`config.mk`:
```
export PLATFORM = asap7
export DESIGN_NAME = zw_classifier
export DESIGN_NICKNAME = d
export VERILOG_FILES = /design/src/rtl/zw_pkg.sv /design/src/rtl/zw_classifier_sat_counter.sv /design/src/rtl/zw_classifier.sv
export SDC_FILE = /design/constraint.sdc
export NUM_CORES = 1
export LEC_CHECK = 0
export BUFFER_PORTS_ARGS = -buffer_cell BUFx4_ASAP7_75t_R
export CORE_MARGIN = 1
export CORE_UTILIZATION = 50
export CORNER = BC
export CTS_CLUSTER_DIAMETER = 50
export DETAILED_ROUTE_END_ITERATION = 8
export PLACE_DENSITY = 0.8
export RECOVER_POWER = 50
export SLEW_MARGIN = 25
export SYNTH_ARGS = -nofsm -noshare
export SYNTH_HDL_FRONTEND = slang
export SYNTH_HIERARCHICAL = 1
export SYNTH_MINIMUM_KEEP_SIZE = 0
export SYNTH_SLANG_ARGS = --single-unit
```
`constraint.sdc`:
```
# times in ps, capacitances in fF
create_clock -name clock -period 180 [get_ports clock]
set_input_delay 45 -clock clock [delete_from_list [all_inputs] [get_ports clock]]
set_output_delay 45 -clock clock [all_outputs]
set_load 0.5 [all_outputs]
```
`src/rtl/zw_pkg.sv`:
```
// Shared code constants and FSM encoding for the z/w sample classifier.
package zw_pkg;

    localparam logic [1:0] CODE_NONE    = 2'b00;
    localparam logic [1:0] CODE_ONE     = 2'b01;
    localparam logic [1:0] CODE_BOTH    = 2'b11;
    localparam logic [1:0] CODE_ILLEGAL = 2'b10;

    typedef enum logic {
        IDLE  = 1'b0,
        ARMED = 1'b1
    } state_t;

endpackage

```
`src/rtl/zw_classifier_sat_counter.sv`:
```
// Saturating up-counter with synchronous clear; holds at all-ones.
module sat_counter #(
    parameter int W = 8
) (
    input  logic         clock,
    input  logic         reset,
    input  logic         clear,
    input  logic         inc,
    output logic [W-1:0] count
);

    always_ff @(posedge clock or posedge reset) begin
        if (reset)
            count <= '0;
        else if (clear)
            count <= '0;
        else if (inc && (count != {W{1'b1}}))
            count <= count + 1'b1;
    end

endmodule

```
`src/rtl/zw_classifier.sv`:
```
// Classifies {z,w} samples into none/one/both, counts them, flags the
// impossible 10 code and pulses match on a 01 -> 11 accepted pair.
module zw_classifier
    import zw_pkg::*;
#(
    parameter int W = 8
) (
    input  logic         clock,
    input  logic         reset,
    input  logic         valid,
    input  logic         z,
    input  logic         w,
    input  logic         clear,
    output logic [W-1:0] cnt_none,
    output logic [W-1:0] cnt_one,
    output logic [W-1:0] cnt_both,
    output logic         match,
    output logic         error
);

    logic [1:0] code;
    logic       accept;
    state_t     state, state_nx;
    logic       match_nx;

    assign code   = {z, w};
    assign accept = valid && !clear;

    sat_counter #(.W(W)) u_none (
        .clock(clock), .reset(reset), .clear(clear),
        .inc(accept && (code == CODE_NONE)), .count(cnt_none)
    );

    sat_counter #(.W(W)) u_one (
        .clock(clock), .reset(reset), .clear(clear),
        .inc(accept && (code == CODE_ONE)), .count(cnt_one)
    );

    sat_counter #(.W(W)) u_both (
        .clock(clock), .reset(reset), .clear(clear),
        .inc(accept && (code == CODE_BOTH)), .count(cnt_both)
    );

    always_ff @(posedge clock or posedge reset) begin
        if (reset)
            state <= IDLE;
        else
            state <= state_nx;
    end

    // Idle cycles hold the state so a gap does not break a 01 -> 11 pair.
    always_comb begin
        state_nx = state;
        match_nx = 1'b0;
        if (clear) begin
            state_nx = IDLE;
        end else if (valid) begin
            match_nx = (state == ARMED) && (code == CODE_BOTH);
            state_nx = (code == CODE_ONE) ? ARMED : IDLE;
        end
    end

    always_ff @(posedge clock or posedge reset) begin
        if (reset) begin
            match <= 1'b0;
            error <= 1'b0;
        end else begin
            match <= match_nx;
            if (clear)
                error <= 1'b0;
            else if (accept && (code == CODE_ILLEGAL))
                error <= 1'b1;
        end
    end

endmodule

```
==> run summary, run 1 <==
Number of library cell types mapped by synthesis: 23
Leakage power: 18.7 nW
Dpl hpwl: 359 microns
Status: finished, final reports clean
Combinational share of power: 15.8%
Clock power share: 35.9%
Vias in the first global route: 1653
Total of max-cap violations: 0
Drt pass-1 iters: 2
Die area: 72.4 sq um
Clock transition at path regs: 31 ps
VDD IR max: 3.92 mV
Initial Util: 52.7%
Clk Latency, worst-skew pair: 37 ps
Antenna fix cells: 0
Sw Share: 34.5%
Global route overflow: 0
Crit-path max FO: 6
Worst min path class: in2async
Largest net degree at the start of global routing: 15
Worst path slowest cell: DFFASRHQNx1
Global-route wire length before repair: 706 microns
Core Util, Final: 74.9%
Slew headroom: 84.3%
# rows: 23
Synth Area per Inst: 0.134 sq um
Actual slew at the worst max-slew pin: 50.2 ps
Synthesis Warnings: 35
Share of the synthesized area in the top cell type: 48.3%
Core region area: 40.2 sq um
Wirelength per Cell: 1.56 microns
DRT Wirelength: 462 microns
Clock sinks: 27
Area Overhead vs Synth: 42.2%
Die width: 8.51 microns
Final setup viols: 0
Root Driver: BUFx2
PortBufs: 31
Crit path buf inv count: 3
RR Startpoint: u_none/count[2]
Worst flop-to-flop path endpoint: u_none/count[6]
CP Depth: 3
Worst EP arrival: 132 ps
Synth area leader: DFFASRHQNx1
Crit path launch type: flip-flop
#FFs+latches synth: 27
Fin. Hold Viols: 0
Post-synthesis cell area: 21.2 sq um
GRT Overall Usage: 7.85%
Final worst clock skew: 3.23 ps
CP Capture Type: output pin
Die height: 8.51 microns
PD cells: 8660 nW/um^2
GPL Wtd Cong: 0.529
DR vias/cell: 6.15
Pint: 0.171 mW
Cts hold-fix bufs: 0
DP Area: 28.8 sq um
H-tree Lvls: 1
CP cell instances: BUFx3 > INVx1 > BUFx4
Reg power frac: 48.3%
CP peak stage delay: 48 ps
Slew Viols, Final: 0
Total CTS buffers: 3
R2R depth: 4
Minimum clock period: 177 ps
CTS tree: done
Share of cells above drive strength 1: 42.4%
Nets: 257
Sequential share of the synthesized area: 48.3%
R2r setup slk: 6 ps
Worst EP required: 135 ps
Initial drt markers: 31
Syn Inst Count: 158
Crit path max-delay family: flip-flops
FMAX: 5.64 GHz
Bufs on Longest Clock Path: 2
Final antenna-violating net count: 0
Setup crit end: cnt_both[4]
Cell area after layout: 30.1 sq um
Worst Setup Path Type: reg2out
Sw power: 0.0902 mW
Top cells by area, synth: DFFASRHQNx1 48%, INVx1 8.3%, OR4x1 6.3%
Final period util: 98.5%
Io pins: 32
Residual DRC: 0
Setup crit start: u_both/count[4]
Via count: 1819
flip-flops by register name, summed over array words and instances (netlist names):
signal / flops
error: 1
match: 1
state: 1
u_both/count: 8
u_none/count: 8
u_one/count: 8
layout by cell type (no fill, tap or decap):
master and n:
AND2x4 1, AND3x1 12, AND4x2 2, AND5x1 3, AO21x1 6, AO21x2 1, AO32x1 1, AOI21x1 3
BUFx2 4, BUFx3 37, BUFx4 31, DFFASRHQNx1 27, INVx1 32, INVx2 8, INVx3 1, NAND2x1 3
NOR2x1 2, OA211x2 9, OA21x2 6, OAI21x1 6, OR2x6 3, OR3x1 6, OR4x1 13, OR4x2 3
OR5x1 3, TIEHIx1 27
timing repair:
item | CTS | global route
setup buffers | 1 | 10
endpoints found under the setup margin | 4 | 10
gates resized for setup | 3 | 4
hold endpoints to repair | 0 | 0
through the flow:
stage	hold slack, ps	TNS (ps)	worst slack (ps)	cells	total power [mW]
3_5_place_dp	42.8	-156	-18.2	281	0.170
5_1_grt	8.74	-1.99	-1.04	296	0.270
3_3_place_gp	42.2	-120	-15.0	281	0.169
4_1_cts	9.91	0	0.801	286	0.261
6_report	10.4	0	2.68	296	0.261
2_1_floorplan	35.7	0	3.16	181	0.152
final cells by class:
class | instances | area, sq um
Tap cell | 46 | 1.34
Inverter | 41 | 1.94
Fill cell | 229 | 10.1
Tie cell | 27 | 1.18
Multi-Input combinational cell | 83 | 8.75
Sequential cell | 27 | 10.2
Timing Repair Buffer | 68 | 6.40
Clock buffer | 4 | 0.292
per-layer routing:
metal | routed length, microns | vias up | GRT usage (%)
M1 | - | 697 | -
M2 | 150 | 980 | 15.6
M3 | 249 | 121 | 17.2
M4 | 43 | 21 | 2.26
M5 | 19 | 0 | 3.13
M6 | 0 | 0 | 0
M7 | 0 | - | 0
how the worst min path moves through the flow:
stage	to	startpoint	cells after the start	slack, ps
after global routing	match	reset	2	9
after CTS	match	reset	2	10
after detailed placement	u_none/count[7]	u_none/count[7]	1	43
final	match	reset	2	10
after global placement	u_one/count[7]	u_one/count[7]	1	42
after floorplan	error	reset	1	36
cells in the mapped netlist:
| cell type | instances |
|---|---|
| NOR2x1 | 2 |
| OA21x2 | 6 |
| AO32x1 | 1 |
| OA211x2 | 9 |
| AND2x4 | 1 |
| OR3x1 | 6 |
| AND5x1 | 3 |
| AOI21x1 | 3 |
| AO21x1 | 6 |
| OR2x6 | 3 |
| OR4x2 | 3 |
| AND4x2 | 2 |
| OR5x1 | 3 |
| AO21x2 | 1 |
| OAI21x1 | 6 |
| AND3x1 | 12 |
| INVx3 | 1 |
| INVx1 | 40 |
| NAND2x1 | 3 |
| BUFx2 | 3 |
| OR4x1 | 13 |
| TIEHIx1 | 4 |
| DFFASRHQNx1 | 27 |
cell families (layout without fill, tap and decap cells):
group,Yosys count,count (layout),share of synthesized area (%)
and+or+nand+nor,51,51,25.0
AOI/OAI and AO/OA,32,32,16.3
DFF,27,27,48.3
buffers and inverters,44,113,9.63
other,4,27,0.825
power groups by stage:
stage                     Sequential (mW)  Combinational, mW  Clock (mW)
final                               0.126             0.0412      0.0937
after global routing                0.126             0.0432       0.100
after CTS                           0.126             0.0402      0.0948
after detailed placement            0.130             0.0397           0
after global placement              0.130             0.0391           0
after floorplan                     0.131             0.0208           0
No activity file was read; power rests on OpenSTA's default activity.
==> run 2: changes to the inputs <==
--- a/config.mk
+++ b/config.mk
@@ -7,11 +7,11 @@
 export LEC_CHECK = 0
 export BUFFER_PORTS_ARGS = -buffer_cell BUFx4_ASAP7_75t_R
 export CORE_MARGIN = 1
-export CORE_UTILIZATION = 50
+export CORE_UTILIZATION = 53
 export CORNER = BC
 export CTS_CLUSTER_DIAMETER = 50
 export DETAILED_ROUTE_END_ITERATION = 8
-export PLACE_DENSITY = 0.8
+export PLACE_DENSITY = 0.81
 export RECOVER_POWER = 50
 export SLEW_MARGIN = 25
 export SYNTH_ARGS = -nofsm -noshare
==> constraint.sdc (replaced) <==
# times in ps, capacitances in fF
create_clock -name clock -period 190 [get_ports clock]
set_input_delay 47.5 -clock clock [delete_from_list [all_inputs] [get_ports clock]]
set_output_delay 47.5 -clock clock [all_outputs]
set_load 0.5 [all_outputs]
==> run 2 against run 1 <==
Effect of this change:
- clock skew up 0.67 ps
- largest cell class unchanged
- register-to-register slack improved by 7 ps
- setup slack gained 2.0 ps
- non-clock buffer count down 14
- critical path depth did not move
- sequential share of layout area rose by 1.6 points
- count of clock-buffer cells in the layout unchanged
- highest routed layer unchanged
- hold slack better by 2.4 ps
- first-iteration DRC count is 29% higher
- global-route usage hardly changed
- die area shrank 4.3%
==> run summary, run 2 (same netlist as run 1, synthesis figures left out) <==
Antenna fix cells: 0 (unchanged)
Slew headroom: 84.4% (+0.088 points)
FMAX: 5.40 GHz
Fill cell count: 217 (-5.2%)
Worst EP required: 143 ps (+7 ps)
GRT Overall Usage: 7.83% (-0.016 points)
Final period util: 97.5%
Clock transition at path regs: 32 ps (about the same)
PortBufs: 31 (unchanged)
Share of cells above drive strength 1: 35.6% (-6.8 points)
Initial Util: 54.5% (+1.8 points)
Via count: 1772 (-2.6%)
Die area: 69.3 sq um (-4.3%)
Commonest non-fill, non-tap cell in the layout: INVx1
Dpl hpwl: 343 microns (-4.4%)
DR vias/cell: 6.28 (+2.3%)
Worst Setup Path Type: reg2out
Residual DRC: 0 (unchanged)
DP Area: 28.6 sq um (-0.76%)
Setup TNS: 0 ps (unchanged)
PD cells: 8610 nW/um^2 (-0.67%)
Cell area after layout: 28.8 sq um (-4.5%)
Wirelength per Cell: 1.50 microns (-3.9%)
Io pins: 32 (unchanged)
Minimum clock period: 185 ps
Drt pass-1 iters: 3 (+1)
Final setup viols: 0 (unchanged)
Fin. Hold Viols: 0 (unchanged)
RR Startpoint: u_one/count[1]
Area Overhead vs Synth: 35.7%
Largest regs: u_both/count x8, u_none/count x8, u_one/count x8
Status: finished, final reports clean
GPL Wtd Cong: 0.527 (-0.47%)
Nets: 243 (-5.4%)
Die height: 8.32 microns (-2.2%)
Total Power: 0.248 mW (-5.2%)
CTS tree: done
Crit path launch type: flip-flop
Global route overflow: 0 (unchanged)
R2r setup slk: 13 ps (+7 ps)
Final antenna-violating net count: 0 (unchanged)
Initial drt markers: 40 (+29%)
Crit-path max FO: 4 (-2)
Global-route wire length before repair: 707 microns (+0.14%)
VDD IR max: 4.09 mV (+4.4%)
Bufs on Longest Clock Path: 2 (unchanged)
H-tree Lvls: 1 (unchanged)
DRT Wirelength: 423 microns (-8.4%)
Worst EP arrival: 138 ps (+6 ps)
R2R depth: 4 (unchanged)
Total of max-cap violations: 0 (unchanged)
Clock sinks: 27 (unchanged)
Final worst clock skew: 3.90 ps (+0.669 ps)
Worst flop-to-flop path endpoint: u_one/count[6]
Root Driver: BUFx2
Clk Latency, worst-skew pair: 38 ps (about the same)
Core Util, Final: 74.0% (-0.94 points)
Worst min path class: in2async
Multi-input logic area: 8.72 sq um (-0.33%)
CP Capture Type: output pin
Die width: 8.32 microns (-2.2%)
Slew Viols, Final: 0 (unchanged)
Most frequent cells in the layout: 38 x INVx1, 31 x BUFx4, 27 x DFFASRHQNx1, 27 x TIEHIx1, 21 x BUFx3
Cts hold-fix bufs: 0 (unchanged)
Actual slew at the worst max-slew pin: 50.0 ps (-0.282 ps)
Largest net degree at the start of global routing: 15 (unchanged)
Total CTS buffers: 3 (unchanged)
Register area: 10.2 sq um (unchanged)
Core region area: 38.9 sq um (-3.3%)
RSZ-0062 raised after global routing: false
Leakage power: 16.3 nW (-13%)
# rows: 23 (unchanged)
Vias in the first global route: 1662 (+0.54%)
run 2: changes by cell type in the layout (fill, tap and decap cells not counted):
cell	delta
BUFx3	-16
INVx1	+6
INVx2	-6
AND4x1	+2
AND4x2	-2
BUFx2	+2
run 2: area by class of cell:
type | count | share of cell area [%]
Sequential cell | 27 | 35.6
Tap cell | 46 | 4.66
Multi-Input combinational cell | 83 | 30.3
Inverter | 41 | 6.44
Clock buffer | 4 | 1.01
Timing Repair Buffer | 54 | 17.9
Tie cell | 27 | 4.11
run 2: critical path, stage by stage, from the launching register on:
cell and delay [ps]:
DFFASRHQNx1 49, BUFx3 19, INVx1 13, BUFx4 21
run 2: how the worst max path moves through the flow:
stage / slack (ps) / from / depth (start not counted) / end
finish: 5 / u_none/count[0] / 3 / cnt_none[0]
global route: 2 / u_none/count[0] / 3 / cnt_none[0]
CTS: 5 / u_none/count[0] / 3 / cnt_none[0]
detailed placement: -12 / valid / 8 / u_none/count[6]
global placement: -10 / valid / 8 / u_none/count[6]
floorplan: 6 / valid / 7 / u_none/count[6]
run 2: stage by stage:
stage	worst slack [ps]	hold WS, ps	cells
floorplan	6.31	38.2	181
global placement	-10.5	42.1	278
detailed placement	-12.1	42.1	278
CTS	5.11	12.4	282
global route	1.66	11.8	282
finish	4.68	12.8	282
run 2: per-layer routing:
layer	vias up	wire, microns	global-route usage [%]	share of wire (%)
M7	-	0	0	0
M5	0	13	2.24	3.1
M4	20	41	2.01	9.7
M1	669	-	-	-
M3	122	228	16.9	54
M2	961	140	16.8	33
M6	0	0	0	0
run 2: power by group:
part           switching (mW)  internal [mW]  total (mW)
sequential           0.000905          0.119       0.120
clock                  0.0620         0.0284      0.0904
combinational          0.0236         0.0139      0.0375
total                  0.0865          0.161       0.248
run 2: timing repair:
item,4_1_cts,5_1_grt
gates resized for setup,0,2
setup endpoints to repair,0,2
setup buffers,0,0
==> run 3: changes to the inputs <==
--- a/config.mk
+++ b/config.mk
@@ -5,7 +5,7 @@
 export SDC_FILE = /design/constraint.sdc
 export NUM_CORES = 1
 export LEC_CHECK = 0
-export BUFFER_PORTS_ARGS = -buffer_cell BUFx4_ASAP7_75t_R
+export BUFFER_PORTS_ARGS = -buffer_cell BUFx2_ASAP7_75t_R
 export CORE_MARGIN = 1
 export CORE_UTILIZATION = 53
 export CORNER = BC
==> run 3 against run 2 <==
Effect of this change:
- clock skew fell by 0.11 ps
- sequential share of layout area rose by 1.3 points
- power fell by 1.2%
- sequential cell count did not move
- global-route usage fell by 0.23 points
- cell count fell by 0.35%
- largest cell class unchanged
==> run summary, run 3 (same netlist as run 1, synthesis figures left out) <==
Fin. Hold Viols: 0 (unchanged)
Leakage power: 14.8 nW (-9.1%)
Clock sinks: 27 (unchanged)
Vias in the first global route: 1620 (-2.5%)
Io pins: 32 (unchanged)
Root Driver: BUFx2
DR vias/cell: 5.99 (-4.6%)
Actual slew at the worst max-slew pin: 52.2 ps (+2.20 ps)
Worst EP arrival: 216 ps (+78 ps)
Crit path launch type: flip-flop
CTS tree: done
Combinational share of power: 14.6% (-0.5 points)
# rows: 23 (unchanged)
CP Capture Type: flip-flop
Clk Latency, worst-skew pair: 37 ps (about the same)
Initial Util: 54.5% (unchanged)
Die height: 8.32 microns (unchanged)
Residual DRC: 0 (unchanged)
Dpl hpwl: 343 microns (about the same)
FMAX: 5.50 GHz (+1.9%)
Clock power share: 36.5% (about the same)
RSZ-0062 raised after global routing: false
Global-route wire length before repair: 681 microns (-3.7%)
Total Power: 0.244 mW (-1.2%)
Final worst clock skew: 3.79 ps (-0.112 ps)
Non-filler cells, final: 281 (-0.35%)
Placed Instances: 277 (-0.36%)
Worst EP required: 224 ps (+81 ps)
# resized after CTS: 0 (unchanged)
Status: finished, final reports clean
Final period util: 95.7% (-1.8 points)
Wirelength per Cell: 1.48 microns (-1.3%)
Slew Viols, Final: 0 (unchanged)
Slew headroom: 83.7% (-0.69 points)
Post-CTS setup buffers: 0 (unchanged)
Worst Setup Path Type: reg2reg
Drt pass-1 iters: 2 (-1)
Final antenna-violating net count: 0 (unchanged)
Commonest non-fill, non-tap cell in the layout: INVx1
Cts hold-fix bufs: 0 (unchanged)
VDD IR max: 3.69 mV (-9.9%)
CP cell instances: OR4x1 > OR2x6 > OR5x1 > OA211x2
Crit-path max FO: 5 (+1)
DRT Wirelength: 416 microns (-1.7%)
GRT Overall Usage: 7.60% (-0.23 points)
H-tree Lvls: 1 (unchanged)
Share of cells above drive strength 1: 33.6% (-2.0 points)
Global route overflow: 0 (unchanged)
Bufs on Longest Clock Path: 2 (unchanged)
GPL Wtd Cong: 0.548 (+4.1%)
Core region area: 38.9 sq um (unchanged)
Total of max-cap violations: 0 (unchanged)
Worst min path class: in2async
Core Util, Final: 71.3% (-2.7 points)
Final hold slack: 9.05 ps (-3.73 ps)
Via count: 1684 (-5.0%)
Largest regs: u_both/count x8, u_none/count x8, u_one/count x8
Antenna fix cells: 0 (unchanged)
Die width: 8.32 microns (unchanged)
PD cells: 8820 nW/um^2 (+2.4%)
Sw power: 0.0852 mW (-1.5%)
Clock transition at path regs: 32 ps (about the same)
Most frequent cells in the layout: 40 x INVx1, 36 x BUFx2, 27 x DFFASRHQNx1, 27 x TIEHIx1, 21 x BUFx3
PortBufs: 31 (unchanged)
Reg power frac: 48.9% (+0.5 points)
Die area: 69.3 sq um (unchanged)
Initial drt markers: 33 (-18%)
Largest net degree at the start of global routing: 15 (unchanged)
Pint: 0.159 mW (-1.1%)
Nets: 242 (-0.41%)
Final setup viols: 0 (unchanged)
CP peak stage delay: 54 ps (+5 ps)
Worst path slowest cell: DFFASRHQNx1
Sw Share: 34.9% (-0.081 points)
Minimum clock period: 182 ps (-3.39 ps)
Total CTS buffers: 3 (unchanged)
Area Overhead vs Synth: 30.8%
## run 3: changes by cell type in the layout (fill, tap and decap cells not counted)
cell	change
INVx2	-2
OR4x1	+2
INVx1	+2
OR4x2	-2
BUFx2	+30
BUFx4	-31
## run 3: layout make-up
class	count	area [sq um]
Multi-Input combinational cell	83	8.69
Sequential cell	27	10.2
Inverter	41	1.82
Tie cell	27	1.18
Timing Repair Buffer	53	4.17
Clock buffer	4	0.292
Fill cell	220	11.2
Tap cell	46	1.34
## run 3: path summary, 6_finish.rpt
check	start	endpoint	slack, ps	depth (start not counted)
hold / removal	reset	match	9	2
setup reg to reg	u_one/count[1]	u_one/count[6]	8	4
min in group clock	z	error	26	2
setup / recovery	u_one/count[1]	u_one/count[6]	8	4
max in group asynchronous	reset	u_both/count[4]	155	2
hold reg to reg	u_one/count[7]	u_one/count[7]	43	1
## run 3: metrics by stage
| stage | setup WS, ps | area, sq um | setup TNS (ps) |
|---|---|---|---|
| after floorplan | 6.31 | 22.2 | 0 |
| after global placement | -7.48 | 27.5 | -22.1 |
| after detailed placement | -8.43 | 27.5 | -30.9 |
| after CTS | 8.95 | 27.8 | 0 |
| after global routing | 5.09 | 27.7 | 0 |
| final | 8.08 | 27.7 | 0 |
## run 3: per-layer routing
layer | vias up | global-route usage, % | routed length [microns]
M1 | 667 | - | -
M2 | 894 | 16.2 | 142
M3 | 104 | 16.5 | 220
M4 | 19 | 2.01 | 37
M5 | 0 | 2.18 | 14
M6 | 0 | 0 | 0
M7 | - | 0 | 0
## run 3: power by group through the flow
stage	sequential, mW	combinational, mW	clock, mW
global placement	0.124	0.0351	0
global route	0.120	0.0376	0.0963
floorplan	0.124	0.0197	0
finish	0.120	0.0356	0.0893
CTS	0.120	0.0357	0.0916
detailed placement	0.124	0.0357	0
## run 3: critical path, delay by kind of cell, from the launching register on
kind,cells,cell delay (ps)
flops,1,54
simple gates,3,98
compound gates,1,26
